--- src/rtl/decimal_entry.sv ---
// decimal_entry: turns debounced keypad-style decimal keying into a 32-bit
// binary value (acc = acc*10 + digit via a 3-cycle shift-add sequence).
// Ports: CLOCK_50/RST_N (sync, active-low); digit_in[3:0], digit_key,
//   enter_key, clear_key (async inputs); entry_value, digit_count (live
//   entry); value_out/value_valid (commit); busy, overflow, bad_digit.
module decimal_entry #(
  parameter logic [15:0] DEBOUNCE_CYCLES = 16'd50000,
  parameter int unsigned MAX_DIGITS      = 9
) (
  input  logic        CLOCK_50,
  input  logic        RST_N,
  input  logic [3:0]  digit_in,
  input  logic        digit_key,
  input  logic        enter_key,
  input  logic        clear_key,
  output logic [31:0] entry_value,
  output logic [3:0]  digit_count,
  output logic [31:0] value_out,
  output logic        value_valid,
  output logic        busy,
  output logic        overflow,
  output logic        bad_digit
);

  localparam logic [3:0] MAX_CNT = 4'(MAX_DIGITS);

  // key index: 0 = digit, 1 = enter, 2 = clear
  localparam int K_DIG = 0;
  localparam int K_ENT = 1;
  localparam int K_CLR = 2;

  typedef enum logic [1:0] {IDLE, MUL8, ADD2, ADDD} state_t;

  logic [3:0]       dig_s1_q, dig_s1_d, dig_s2_q, dig_s2_d;
  logic [2:0]       key_s1_q, key_s1_d, key_s2_q, key_s2_d;
  logic [2:0]       deb_q, deb_d;
  logic [2:0]       evt_q, evt_d;
  logic [2:0][15:0] cnt_q, cnt_d;
  state_t           state_q, state_d;
  logic [31:0]      acc_q, acc_d;
  logic [31:0]      temp_q, temp_d;
  logic [31:0]      value_q, value_d;
  logic [3:0]       digit_q, digit_d;
  logic [3:0]       count_q, count_d;
  logic             valid_q, valid_d;
  logic             ovf_q, ovf_d;
  logic             bad_q, bad_d;

  always_comb begin
    // input conditioning
    dig_s1_d = digit_in;
    dig_s2_d = dig_s1_q;
    key_s1_d = {clear_key, enter_key, digit_key};
    key_s2_d = key_s1_q;
    deb_d    = deb_q;
    cnt_d    = cnt_q;
    for (int i = 0; i < 3; i++) begin
      if (key_s2_q[i] == deb_q[i]) begin
        cnt_d[i] = '0;
      end else if (cnt_q[i] + 16'd1 == DEBOUNCE_CYCLES) begin
        deb_d[i] = ~deb_q[i];
        cnt_d[i] = '0;
      end else begin
        cnt_d[i] = cnt_q[i] + 16'd1;
      end
    end
    // registered so each press yields exactly one pulse, aligned with the
    // debounced level going high
    evt_d = deb_d & ~deb_q;

    // FSM / datapath defaults
    state_d = state_q;
    acc_d   = acc_q;
    temp_d  = temp_q;
    value_d = value_q;
    digit_d = digit_q;
    count_d = count_q;
    ovf_d   = ovf_q;
    valid_d = 1'b0;
    bad_d   = 1'b0;

    case (state_q)
      IDLE: begin
        if (evt_q[K_CLR]) begin
          acc_d   = '0;
          count_d = '0;
          ovf_d   = 1'b0;
        end else if (evt_q[K_ENT]) begin
          value_d = acc_q;
          valid_d = 1'b1;
          acc_d   = '0;
          count_d = '0;
          ovf_d   = 1'b0;
        end else if (evt_q[K_DIG]) begin
          if (dig_s2_q > 4'd9) begin
            bad_d = 1'b1;
          end else if (count_q == MAX_CNT) begin
            ovf_d = 1'b1;
          end else begin
            digit_d = dig_s2_q;
            state_d = MUL8;
          end
        end
      end
      MUL8: begin
        temp_d  = acc_q << 3;
        state_d = ADD2;
      end
      ADD2: begin
        temp_d  = temp_q + (acc_q << 1);
        state_d = ADDD;
      end
      ADDD: begin
        acc_d   = temp_q + {28'd0, digit_q};
        count_d = count_q + 4'd1;
        state_d = IDLE;
      end
      default: state_d = IDLE;
    endcase
  end

  always_ff @(posedge CLOCK_50) begin
    if (!RST_N) begin
      dig_s1_q <= '0;
      dig_s2_q <= '0;
      key_s1_q <= '0;
      key_s2_q <= '0;
      deb_q    <= '0;
      evt_q    <= '0;
      cnt_q    <= '0;
      state_q  <= IDLE;
      acc_q    <= '0;
      temp_q   <= '0;
      value_q  <= '0;
      digit_q  <= '0;
      count_q  <= '0;
      valid_q  <= 1'b0;
      ovf_q    <= 1'b0;
      bad_q    <= 1'b0;
    end else begin
      dig_s1_q <= dig_s1_d;
      dig_s2_q <= dig_s2_d;
      key_s1_q <= key_s1_d;
      key_s2_q <= key_s2_d;
      deb_q    <= deb_d;
      evt_q    <= evt_d;
      cnt_q    <= cnt_d;
      state_q  <= state_d;
      acc_q    <= acc_d;
      temp_q   <= temp_d;
      value_q  <= value_d;
      digit_q  <= digit_d;
      count_q  <= count_d;
      valid_q  <= valid_d;
      ovf_q    <= ovf_d;
      bad_q    <= bad_d;
    end
  end

  assign entry_value = acc_q;
  assign digit_count = count_q;
  assign value_out   = value_q;
  assign value_valid = valid_q;
  assign busy        = (state_q != IDLE);
  assign overflow    = ovf_q;
  assign bad_digit   = bad_q;

endmodule

--- config.mk ---
export PLATFORM = asap7
export DESIGN_NAME = decimal_entry
export DESIGN_NICKNAME = d
export VERILOG_FILES = /design/src/rtl/decimal_entry.sv
export SDC_FILE = /design/constraint.sdc
export NUM_CORES = 1
export LEC_CHECK = 0
export ABC_AREA = 1
export BUFFER_PORTS_ARGS = -buffer_cell BUFx2_ASAP7_75t_R
export CORE_ASPECT_RATIO = 1.25
export CORE_MARGIN = 1
export CORE_UTILIZATION = 62
export CORNER = BC
export DETAILED_ROUTE_END_ITERATION = 12
export HOLD_SLACK_MARGIN = 8.0
export PLACE_DENSITY_LB_ADDON = 0.1
export SYNTH_ARGS = -nofsm -noshare
export SYNTH_HDL_FRONTEND = slang
export SYNTH_SLANG_ARGS = --single-unit
--- constraint.sdc ---
# times in ps, capacitances in fF
create_clock -name CLOCK_50 -period 365 [get_ports CLOCK_50]
set_clock_uncertainty 5 [all_clocks]
set_input_delay 54.75 -clock CLOCK_50 [delete_from_list [all_inputs] [get_ports CLOCK_50]]
set_output_delay 54.75 -clock CLOCK_50 [all_outputs]
set_load 5 [all_outputs]
==> results of run 1 <==
## cell families after synthesis
family / synth area share
AND/OR/NAND/NOR: 0.295
flip-flops: 0.297
adder cells (fa/ha/maj): 0.00194
buffers and inverters: 0.0916
XOR/XNOR: 0.0837
AO/OA/AOI/OAI: 0.231
## cells in the mapped netlist, types with 4 or more instances
| cell | count | area [um^2] |
|---|---|---|
| AO32x1 | 4 | 0.467 |
| XOR2x2 | 55 | 8.82 |
| XNOR2x2 | 33 | 5.29 |
| AND2x2 | 69 | 6.04 |
| AO21x1 | 72 | 6.30 |
| AND4x1 | 8 | 0.816 |
| OR2x2 | 7 | 0.612 |
| NOR3x1 | 4 | 0.642 |
| OR4x1 | 8 | 0.816 |
| BUFx2 | 62 | 4.52 |
| OR5x1 | 4 | 0.467 |
| NAND2x2 | 8 | 1.17 |
| AOI21x1 | 113 | 13.2 |
| OA211x2 | 41 | 4.78 |
| DFFHQNx1 | 176 | 51.3 |
| NAND3x1 | 17 | 2.73 |
| NOR2x1 | 134 | 11.7 |
| NOR2x2 | 41 | 5.98 |
| NAND2x1 | 202 | 17.7 |
| OAI21x1 | 92 | 10.7 |
| INVx1 | 235 | 10.3 |
| OA21x2 | 32 | 3.27 |
| AND3x1 | 19 | 1.66 |
## metrics by stage
step / hold slack (ps) / setup slack (ps)
3_5_place_dp: 28.1 / 71.3
3_3_place_gp: 28.0 / 75.8
4_1_cts: 8.25 / 72.2
2_1_floorplan: 27.8 / 97.9
5_1_grt: 17.5 / 60.2
6_report: 20.1 / 69.9
## cell type report
type                    instances  area [um^2]
multi-input cells             979          106
well taps                     136         3.97
repair buffers                111         8.51
clock inverters                10         1.24
clock buffers                  22         4.83
flip-flops and latches        176         51.3
fillers                      1559         87.5
inverters                     239         10.5
## path summary, 6_finish.rpt
check / slack (ps) / cells after the start / end / startpoint
hold reg to reg: 26 / 1 / dig_s2_q[0] / dig_s1_q[0]
hold / removal: 20 / 4 / key_s1_q[1] / enter_key
setup reg to reg: 70 / 11 / cnt_q[23] / cnt_q[16]
setup / recovery: 70 / 11 / cnt_q[23] / cnt_q[16]
## sequential cells by signal (all words and copies together) (netlist names), 4 cells and up
register     cells
digit_q          4
entry_value     32
cnt_q           48
dig_s2_q         4
digit_count      4
value_out       32
dig_s1_q         4
temp_q          31
## routing by layer
metal  vias to the layer above  wire length, um  track usage
M1                        4719                -            -
M3                         493             1660        0.241
M2                        6243             1250        0.266
M7                           -                0            0
M4                          75              262       0.0209
M6                           0                0            0
M5                           0               59       0.0196
## critical path, stage by stage (launching register included)
cell	delay, ps
DFFHQNx1	49
NOR2x2	17
NAND2x2	21
NOR2x2	16
NAND2x2	22
NOR2x2	14
XOR2x2	30
NOR2x1	13
NAND3x1	16
OAI21x1	32
BUFx6f	30
NOR2x2	9
## report_power, final
group	total, mW	switching [mW]	internal [mW]
logic	0.0302	0.0196	0.0105
registers	0.731	0.00184	0.729
clock network	0.704	0.308	0.396
total	1.46	0.329	1.14
## what timing repair did
action	in CTS	in global routing
hold endpoints to repair	7	1
setup buffers	0	0
hold buffers	13	1
==> results.json, run 1 <==
{
  "ys_warn_count": 1,
  "worst_setup_path_start_kind": "flip-flop",
  "crit_path_max_fanout": 10,
  "ys_ff_latch": 176,
  "n_antenna_cell": 0,
  "p_per_area_nw_per_um2": 7870,
  "initial_core_util": 0.632,
  "synth_cells": 1459,
  "die_x_um": 16.9,
  "design_area_um2": 186,
  "async_flop_share": 0,
  "drive_gt1_frac": 0.285,
  "critPathCaptureType": "flip-flop",
  "postPlaceCellArea_um2": 179,
  "htreeDepth": 4,
  "wl_per_cell_um": 1.93,
  "p_leak_nw": 123,
  "finalCriticalPeriod_ps": 295,
  "syn_avg_cell_area_um2": 0.118,
  "rows": 68,
  "area_delta_synth_final_pct": 7.68,
  "drc_errors": 0,
  "clk_latency_ps": 65,
  "detail_route.wirelength_um": 3230,
  "gr-usage-all-layers": 0.113,
  "finalCoreUtilization": 0.680,
  "worst_pin_slew_ps": 145,
  "layout_commonest_cell": "INVx1",
  "slew_violations": 0,
  "cts_tree": "built",
  "synth_cell_types": 39,
  "fmax_mhz": 3390,
  "mostFrequentLayoutCells": "234 x INVx1, 202 x NAND2x1, 176 x DFFHQNx1, 134 x NOR2x1, 113 x AOI21x1",
  "post_drt_via_cell_ratio": 6.89,
  "total_power_mw": 1.46,
  "drtIter0Drc": 156,
  "critical_path_class": "reg2reg",
  "first_pass_iters": 4,
  "grt_pass1_vias": 10800,
  "cts_buffers": 17,
  "die_area_um2": 350,
  "rsz0062_at_grt": "false",
  "pin_count": 81,
  "clockBufferDepth": 2,
  "max_cap_viol_count": 0,
  "cts_root_buffer": "BUFx4",
  "grt_max_degree": 40,
  "cts.sink_count": 176,
  "hold_path_class": "in2reg",
  "grt_pass1_wl_um": 5180,
  "place_congestion": 0.603,
  "synth-seq-area-share": 0.297,
  "peakVddDrop_v": 0.00467,
  "final_cells": 1673,
  "mappedNetlistNets": 1469,
  "worstPathRequired_ps": 413,
  "fin_crit_sh": 0.808,
  "crit_arrival_ps": 343,
  "hpwl_um": 2540,
  "ys.flop_type": "DFFHQNx1",
  "nets": 1534,
  "port_buffers": 80,
  "coreArea_um2": 274,
  "setup_viol": 0,
  "die_y_um": 20.7,
  "syn_area_um2": 173,
  "path_clk_slew_ps": 14,
  "status": "complete, no violations",
  "dp_cells": 1627,
  "grt_overflow_total": 0,
  "post_cts_resized": 0,
  "finalHoldViolCount": 0,
  "slew-limit-headroom": 0.546,
  "num_vias": 11500,
  "tns_ps": 0,
  "ant_nets": 0
}
No activity file was read; power rests on OpenSTA's default activity.
==> inputs of run 2 (changes only) <==
==> constraint.sdc (replaced) <==
# times in ps, capacitances in fF
create_clock -name CLOCK_50 -period 290 [get_ports CLOCK_50]
set_clock_uncertainty 5 [all_clocks]
set_input_delay 43.5 -clock CLOCK_50 [delete_from_list [all_inputs] [get_ports CLOCK_50]]
set_output_delay 43.5 -clock CLOCK_50 [all_outputs]
set_load 5 [all_outputs]
==> results.json, run 2 (synthesis results as in run 1) <==
{
  "finalHoldViolCount": 0,
  "path_clk_slew_ps": 15,
  "coreArea_um2": 274,
  "ant_nets": 0,
  "worst_setup_path_start_kind": "flip-flop",
  "hpwl_um": 2530,
  "critical_path_class": "reg2reg",
  "die_x_um": 16.9,
  "grt_pass1_vias": 11100,
  "clk_latency_ps": 66,
  "mostFrequentLayoutCells": "234 x INVx1, 202 x NAND2x1, 176 x DFFHQNx1, 134 x NOR2x1, 113 x AOI21x1",
  "pin_count": 81,
  "endpoint": "cnt_q[35]",
  "cp-startpoint": "cnt_q[32]",
  "grt_max_degree": 31,
  "finalCriticalPeriod_ps": 277,
  "initial_core_util": 0.632,
  "peakVddDrop_v": 0.00652,
  "top_register": "cnt_q",
  "cts_buffers": 17,
  "detail_route.wirelength_um": 3260,
  "fin_crit_sh": 0.955,
  "nets": 1549,
  "num_vias": 11700,
  "drc_errors": 0,
  "die_area_um2": 350,
  "reg2reg_depth": 13,
  "clockBufferDepth": 2,
  "whs_ps": 20.2,
  "slew_violations": 0,
  "cts.sink_count": 176,
  "cts_tree": "built",
  "cts_root_buffer": "BUFx4",
  "first_pass_iters": 4,
  "rsz0062_at_grt": "false",
  "setup_viol": 0,
  "hold_path_class": "in2reg",
  "post_drt_via_cell_ratio": 6.91,
  "drtIter0Drc": 147,
  "area_delta_synth_final_pct": 8.78,
  "largest_reg_flops": 48,
  "place_congestion": 0.611,
  "worst_pin_slew_ps": 113,
  "gr-usage-all-layers": 0.114,
  "layout_commonest_cell": "INVx1",
  "die_y_um": 20.7,
  "crit_path_max_fanout": 14,
  "timing.rr.end": "cnt_q[35]",
  "p_leak_nw": 126,
  "wl_per_cell_um": 1.93,
  "worstPathRequired_ps": 338,
  "post_cts_resized": 0,
  "port_buffers": 80,
  "r2r-start": "cnt_q[32]",
  "status": "complete, no violations",
  "n_antenna_cell": 0,
  "grt_overflow_total": 0,
  "htreeDepth": 4,
  "cts_setup_buffers": 0,
  "rows": 68,
  "fill_cells": 1506,
  "critPathCaptureType": "flip-flop",
  "crit_arrival_ps": 325,
  "max_cap_viol_count": 0,
  "p_per_area_nw_per_um2": 9990,
  "rrSetupSlack_ps": 13,
  "fmax_mhz": 3610,
  "tns_ps": 0,
  "drive_gt1_frac": 0.292,
  "slew-limit-headroom": 0.646,
  "grt_pass1_wl_um": 5210
}
-- run 2: stage by stage --
| stage | util | instances | instance area (um^2) | setup slack [ps] | total power, mW |
|---|---|---|---|---|---|
| detailed placement | 0.658 | 1635 | 180 | 13.1 | 0.985 |
| global placement | 0.658 | 1635 | 180 | 18.1 | 0.985 |
| finish | 0.687 | 1688 | 188 | 13.1 | 1.88 |
| global route | 0.687 | 1688 | 188 | 3.70 | 1.91 |
| CTS | 0.687 | 1688 | 188 | 12.4 | 1.89 |
| floorplan | - | 1459 | 173 | 22.9 | 0.981 |
-- run 2: final cells by class --
cell class                      count  area, um^2  area share
Multi-Input combinational cell    979         106       0.562
Sequential cell                   176        51.3       0.273
Inverter                          239        10.5      0.0561
Timing Repair Buffer              126        10.0      0.0533
Clock buffer                       23        5.10      0.0271
Tap cell                          136        3.97      0.0211
Clock inverter                      9        1.37     0.00729
-- run 2: worst max-delay path, stage by stage, from the launching register on --
cell and delay [ps]:
DFFHQNx1 48, NOR2x2 17, NAND2x2 19, NOR2x2 16, NAND2x2 22, NOR2x2 14
XOR2x2 28, NOR2x1 8, NAND2x1 12, NOR2x2 14, NAND2x2 15, NAND2x2 8
BUFx6f 22, NOR2x1 11
-- run 2: worst min-delay path by stage --
stage,from,end,slack (ps),cells after the start
CTS,digit_in[3],dig_s1_q[3],17,5
global placement,key_s1_q[1],key_s2_q[1],28,1
finish,enter_key,key_s1_q[1],20,5
global route,enter_key,key_s1_q[1],17,5
detailed placement,dig_s1_q[0],dig_s2_q[0],28,1
floorplan,dig_s1_q[0],dig_s2_q[0],28,1
-- run 2: timing repair --
item,CTS,global route
endpoints found under the setup margin,0,0
hold endpoints to repair,7,0
hold buffers,21,0
-- run 2: per-layer routing --
layer | track usage | vias to the layer above | share of wire | wire [um]
M7 | 0 | - | 0 | 0
M6 | 0 | 0 | 0 | 0
M5 | 0.0231 | 0 | 0.021 | 68
M4 | 0.0227 | 76 | 0.075 | 243
M3 | 0.243 | 475 | 0.51 | 1670
M2 | 0.264 | 6371 | 0.39 | 1270
M1 | - | 4749 | - | -
-- run 2: where the power goes --
part	switching, mW	internal [mW]	total [mW]
combinational	0.0254	0.0153	0.0408
sequential	0.00237	0.917	0.919
clock	0.394	0.524	0.918
total	0.422	1.46	1.88
==> inputs of run 3 (changes only) <==
--- a/config.mk
+++ b/config.mk
@@ -14,6 +14,8 @@
 export DETAILED_ROUTE_END_ITERATION = 12
 export HOLD_SLACK_MARGIN = 8.0
 export PLACE_DENSITY_LB_ADDON = 0.1
+export REMOVE_ABC_BUFFERS = 1
+export SETUP_SLACK_MARGIN = 15.0
 export SYNTH_ARGS = -nofsm -noshare
 export SYNTH_HDL_FRONTEND = slang
 export SYNTH_SLANG_ARGS = --single-unit
==> results.json, run 3 (synthesis results as in run 1) <==
{
  "clk_latency_ps": 66,
  "n_antenna_cell": 0,
  "p_leak_nw": 127,
  "wl_m2_um": 1180,
  "ant_nets": 0,
  "finalCriticalPeriod_ps": 265,
  "tns_ps": 0,
  "detail_route.wirelength_um": 3180,
  "die_y_um": 20.7,
  "cts_tree": "built",
  "total_power_mw": 1.81,
  "fmax_mhz": 3770,
  "place_congestion": 0.619,
  "cts_buffers": 17,
  "peakVddDrop_v": 0.00527,
  "die_x_um": 16.9,
  "drc_errors": 0,
  "hold_path_class": "in2reg",
  "clockBufferDepth": 2,
  "final_cells": 1700,
  "wl_m4_um": 228,
  "status": "complete, no violations",
  "rsz0062_at_grt": "false",
  "cts_root_buffer": "BUFx4",
  "critPathCaptureType": "flip-flop",
  "fin_ws_ps": 25.1,
  "rows": 68,
  "port_buffers": 80,
  "die_area_um2": 350,
  "path_clk_slew_ps": 15,
  "grt_pass1_vias": 11000,
  "dr_wl_m3_um": 1710,
  "drtIter0Drc": 174,
  "dp_cells": 1638,
  "area_delta_synth_final_pct": 9.63,
  "num_vias": 11700,
  "worst_pin_slew_ps": 110,
  "coreArea_um2": 274,
  "largest_reg_flops": 48,
  "grt_pass1_wl_um": 5150,
  "p_per_area_nw_per_um2": 9550,
  "top_register": "cnt_q",
  "pre_cts_slack_ps": 15.2,
  "crit_arrival_ps": 315,
  "first_pass_iters": 4,
  "crit_path_max_fanout": 14,
  "post_drt_via_cell_ratio": 6.85,
  "top_layer": "M5",
  "fin_crit_sh": 0.914,
  "grt_max_degree": 36,
  "nets": 1561,
  "slew_violations": 0,
  "whs_ps": 11.2,
  "critical_path_class": "reg2reg",
  "hpwl_um": 2470,
  "drive_gt1_frac": 0.298,
  "setup_viol": 0,
  "design_area_um2": 189,
  "cts.sink_count": 176,
  "postPlaceCellArea_um2": 180,
  "max_cap_viol_count": 0,
  "layout_commonest_cell": "INVx1",
  "wl_per_cell_um": 1.87,
  "htreeDepth": 4,
  "pin_count": 81,
  "initial_core_util": 0.632,
  "mostFrequentLayoutCells": "234 x INVx1, 201 x NAND2x1, 176 x DFFHQNx1, 134 x NOR2x1, 113 x AOI21x1",
  "finalCoreUtilization": 0.693,
  "gr-usage-all-layers": 0.113,
  "worst_setup_path_start_kind": "flip-flop",
  "worstPathRequired_ps": 340,
  "finalHoldViolCount": 0,
  "slew-limit-headroom": 0.656,
  "grt_overflow_total": 0
}
==> run 3: cell types whose count changed in the layout (fill, tap and decap cells not counted), moves of 2 or more <==
cell          change
BUFx3            +13
INVx5             +6
INVx6             -5
CKINVDCx6p67      +3
BUFx24            -2
BUFx6f            -2
INVx3             -2
==> run 3: per-layer routing <==
metal / up-vias / global-route usage
M1: 4775 / -
M2: 6308 / 0.246
M3: 479 / 0.251
M4: 89 / 0.0236
M5: 0 / 0.0224
M6: 0 / 0
M7: - / 0
==> run 3: area by class of cell <==
cell class                 instances  area [um^2]
clock buffer                      19         3.92
clock inverter                    13         2.86
fill                            1476         84.1
inverter                         239         10.5
multi-input combinational        979          106
sequential                       176         51.3
tap                              136         3.97
timing repair buffer             138         11.1
==> run 3: final timing paths <==
check	start	to	slack, ps	cells past startpoint
setup / recovery	cnt_q[32]	cnt_q[39]	25	13
hold reg to reg	dig_s1_q[3]	dig_s2_q[3]	24	1
setup reg to reg	cnt_q[32]	cnt_q[39]	25	13
hold / removal	RST_N	entry_value[18]	11	2
==> run 3: where the power goes <==
group          internal [mW]  leakage (nW)  switching [mW]
sequential             0.917          29.0         0.00237
clock                  0.425          5.11           0.425
combinational         0.0156          93.0          0.0255
==> run 3: worst max-delay path, stage by stage (launching register included) <==
cell and delay (ps):
DFFHQNx1 50, NOR2x2 15, NAND2x2 14, NOR2x2 14, NAND2x2 22, NOR2x2 16, XOR2x2 28, NOR2x1 8
NAND2x1 13, NOR2x2 12, NAND2x2 14, NAND2x2 10, BUFx12f 19, NOR2x2 8
==> run 3: timing repair <==
action / 4_1_cts / 5_1_grt
resized for setup: 0 / 3
hold buffers: 21 / 0
setup endpoints to repair: 0 / 28
endpoints found under the hold margin: 7 / 0
setup buffers: 0 / 9
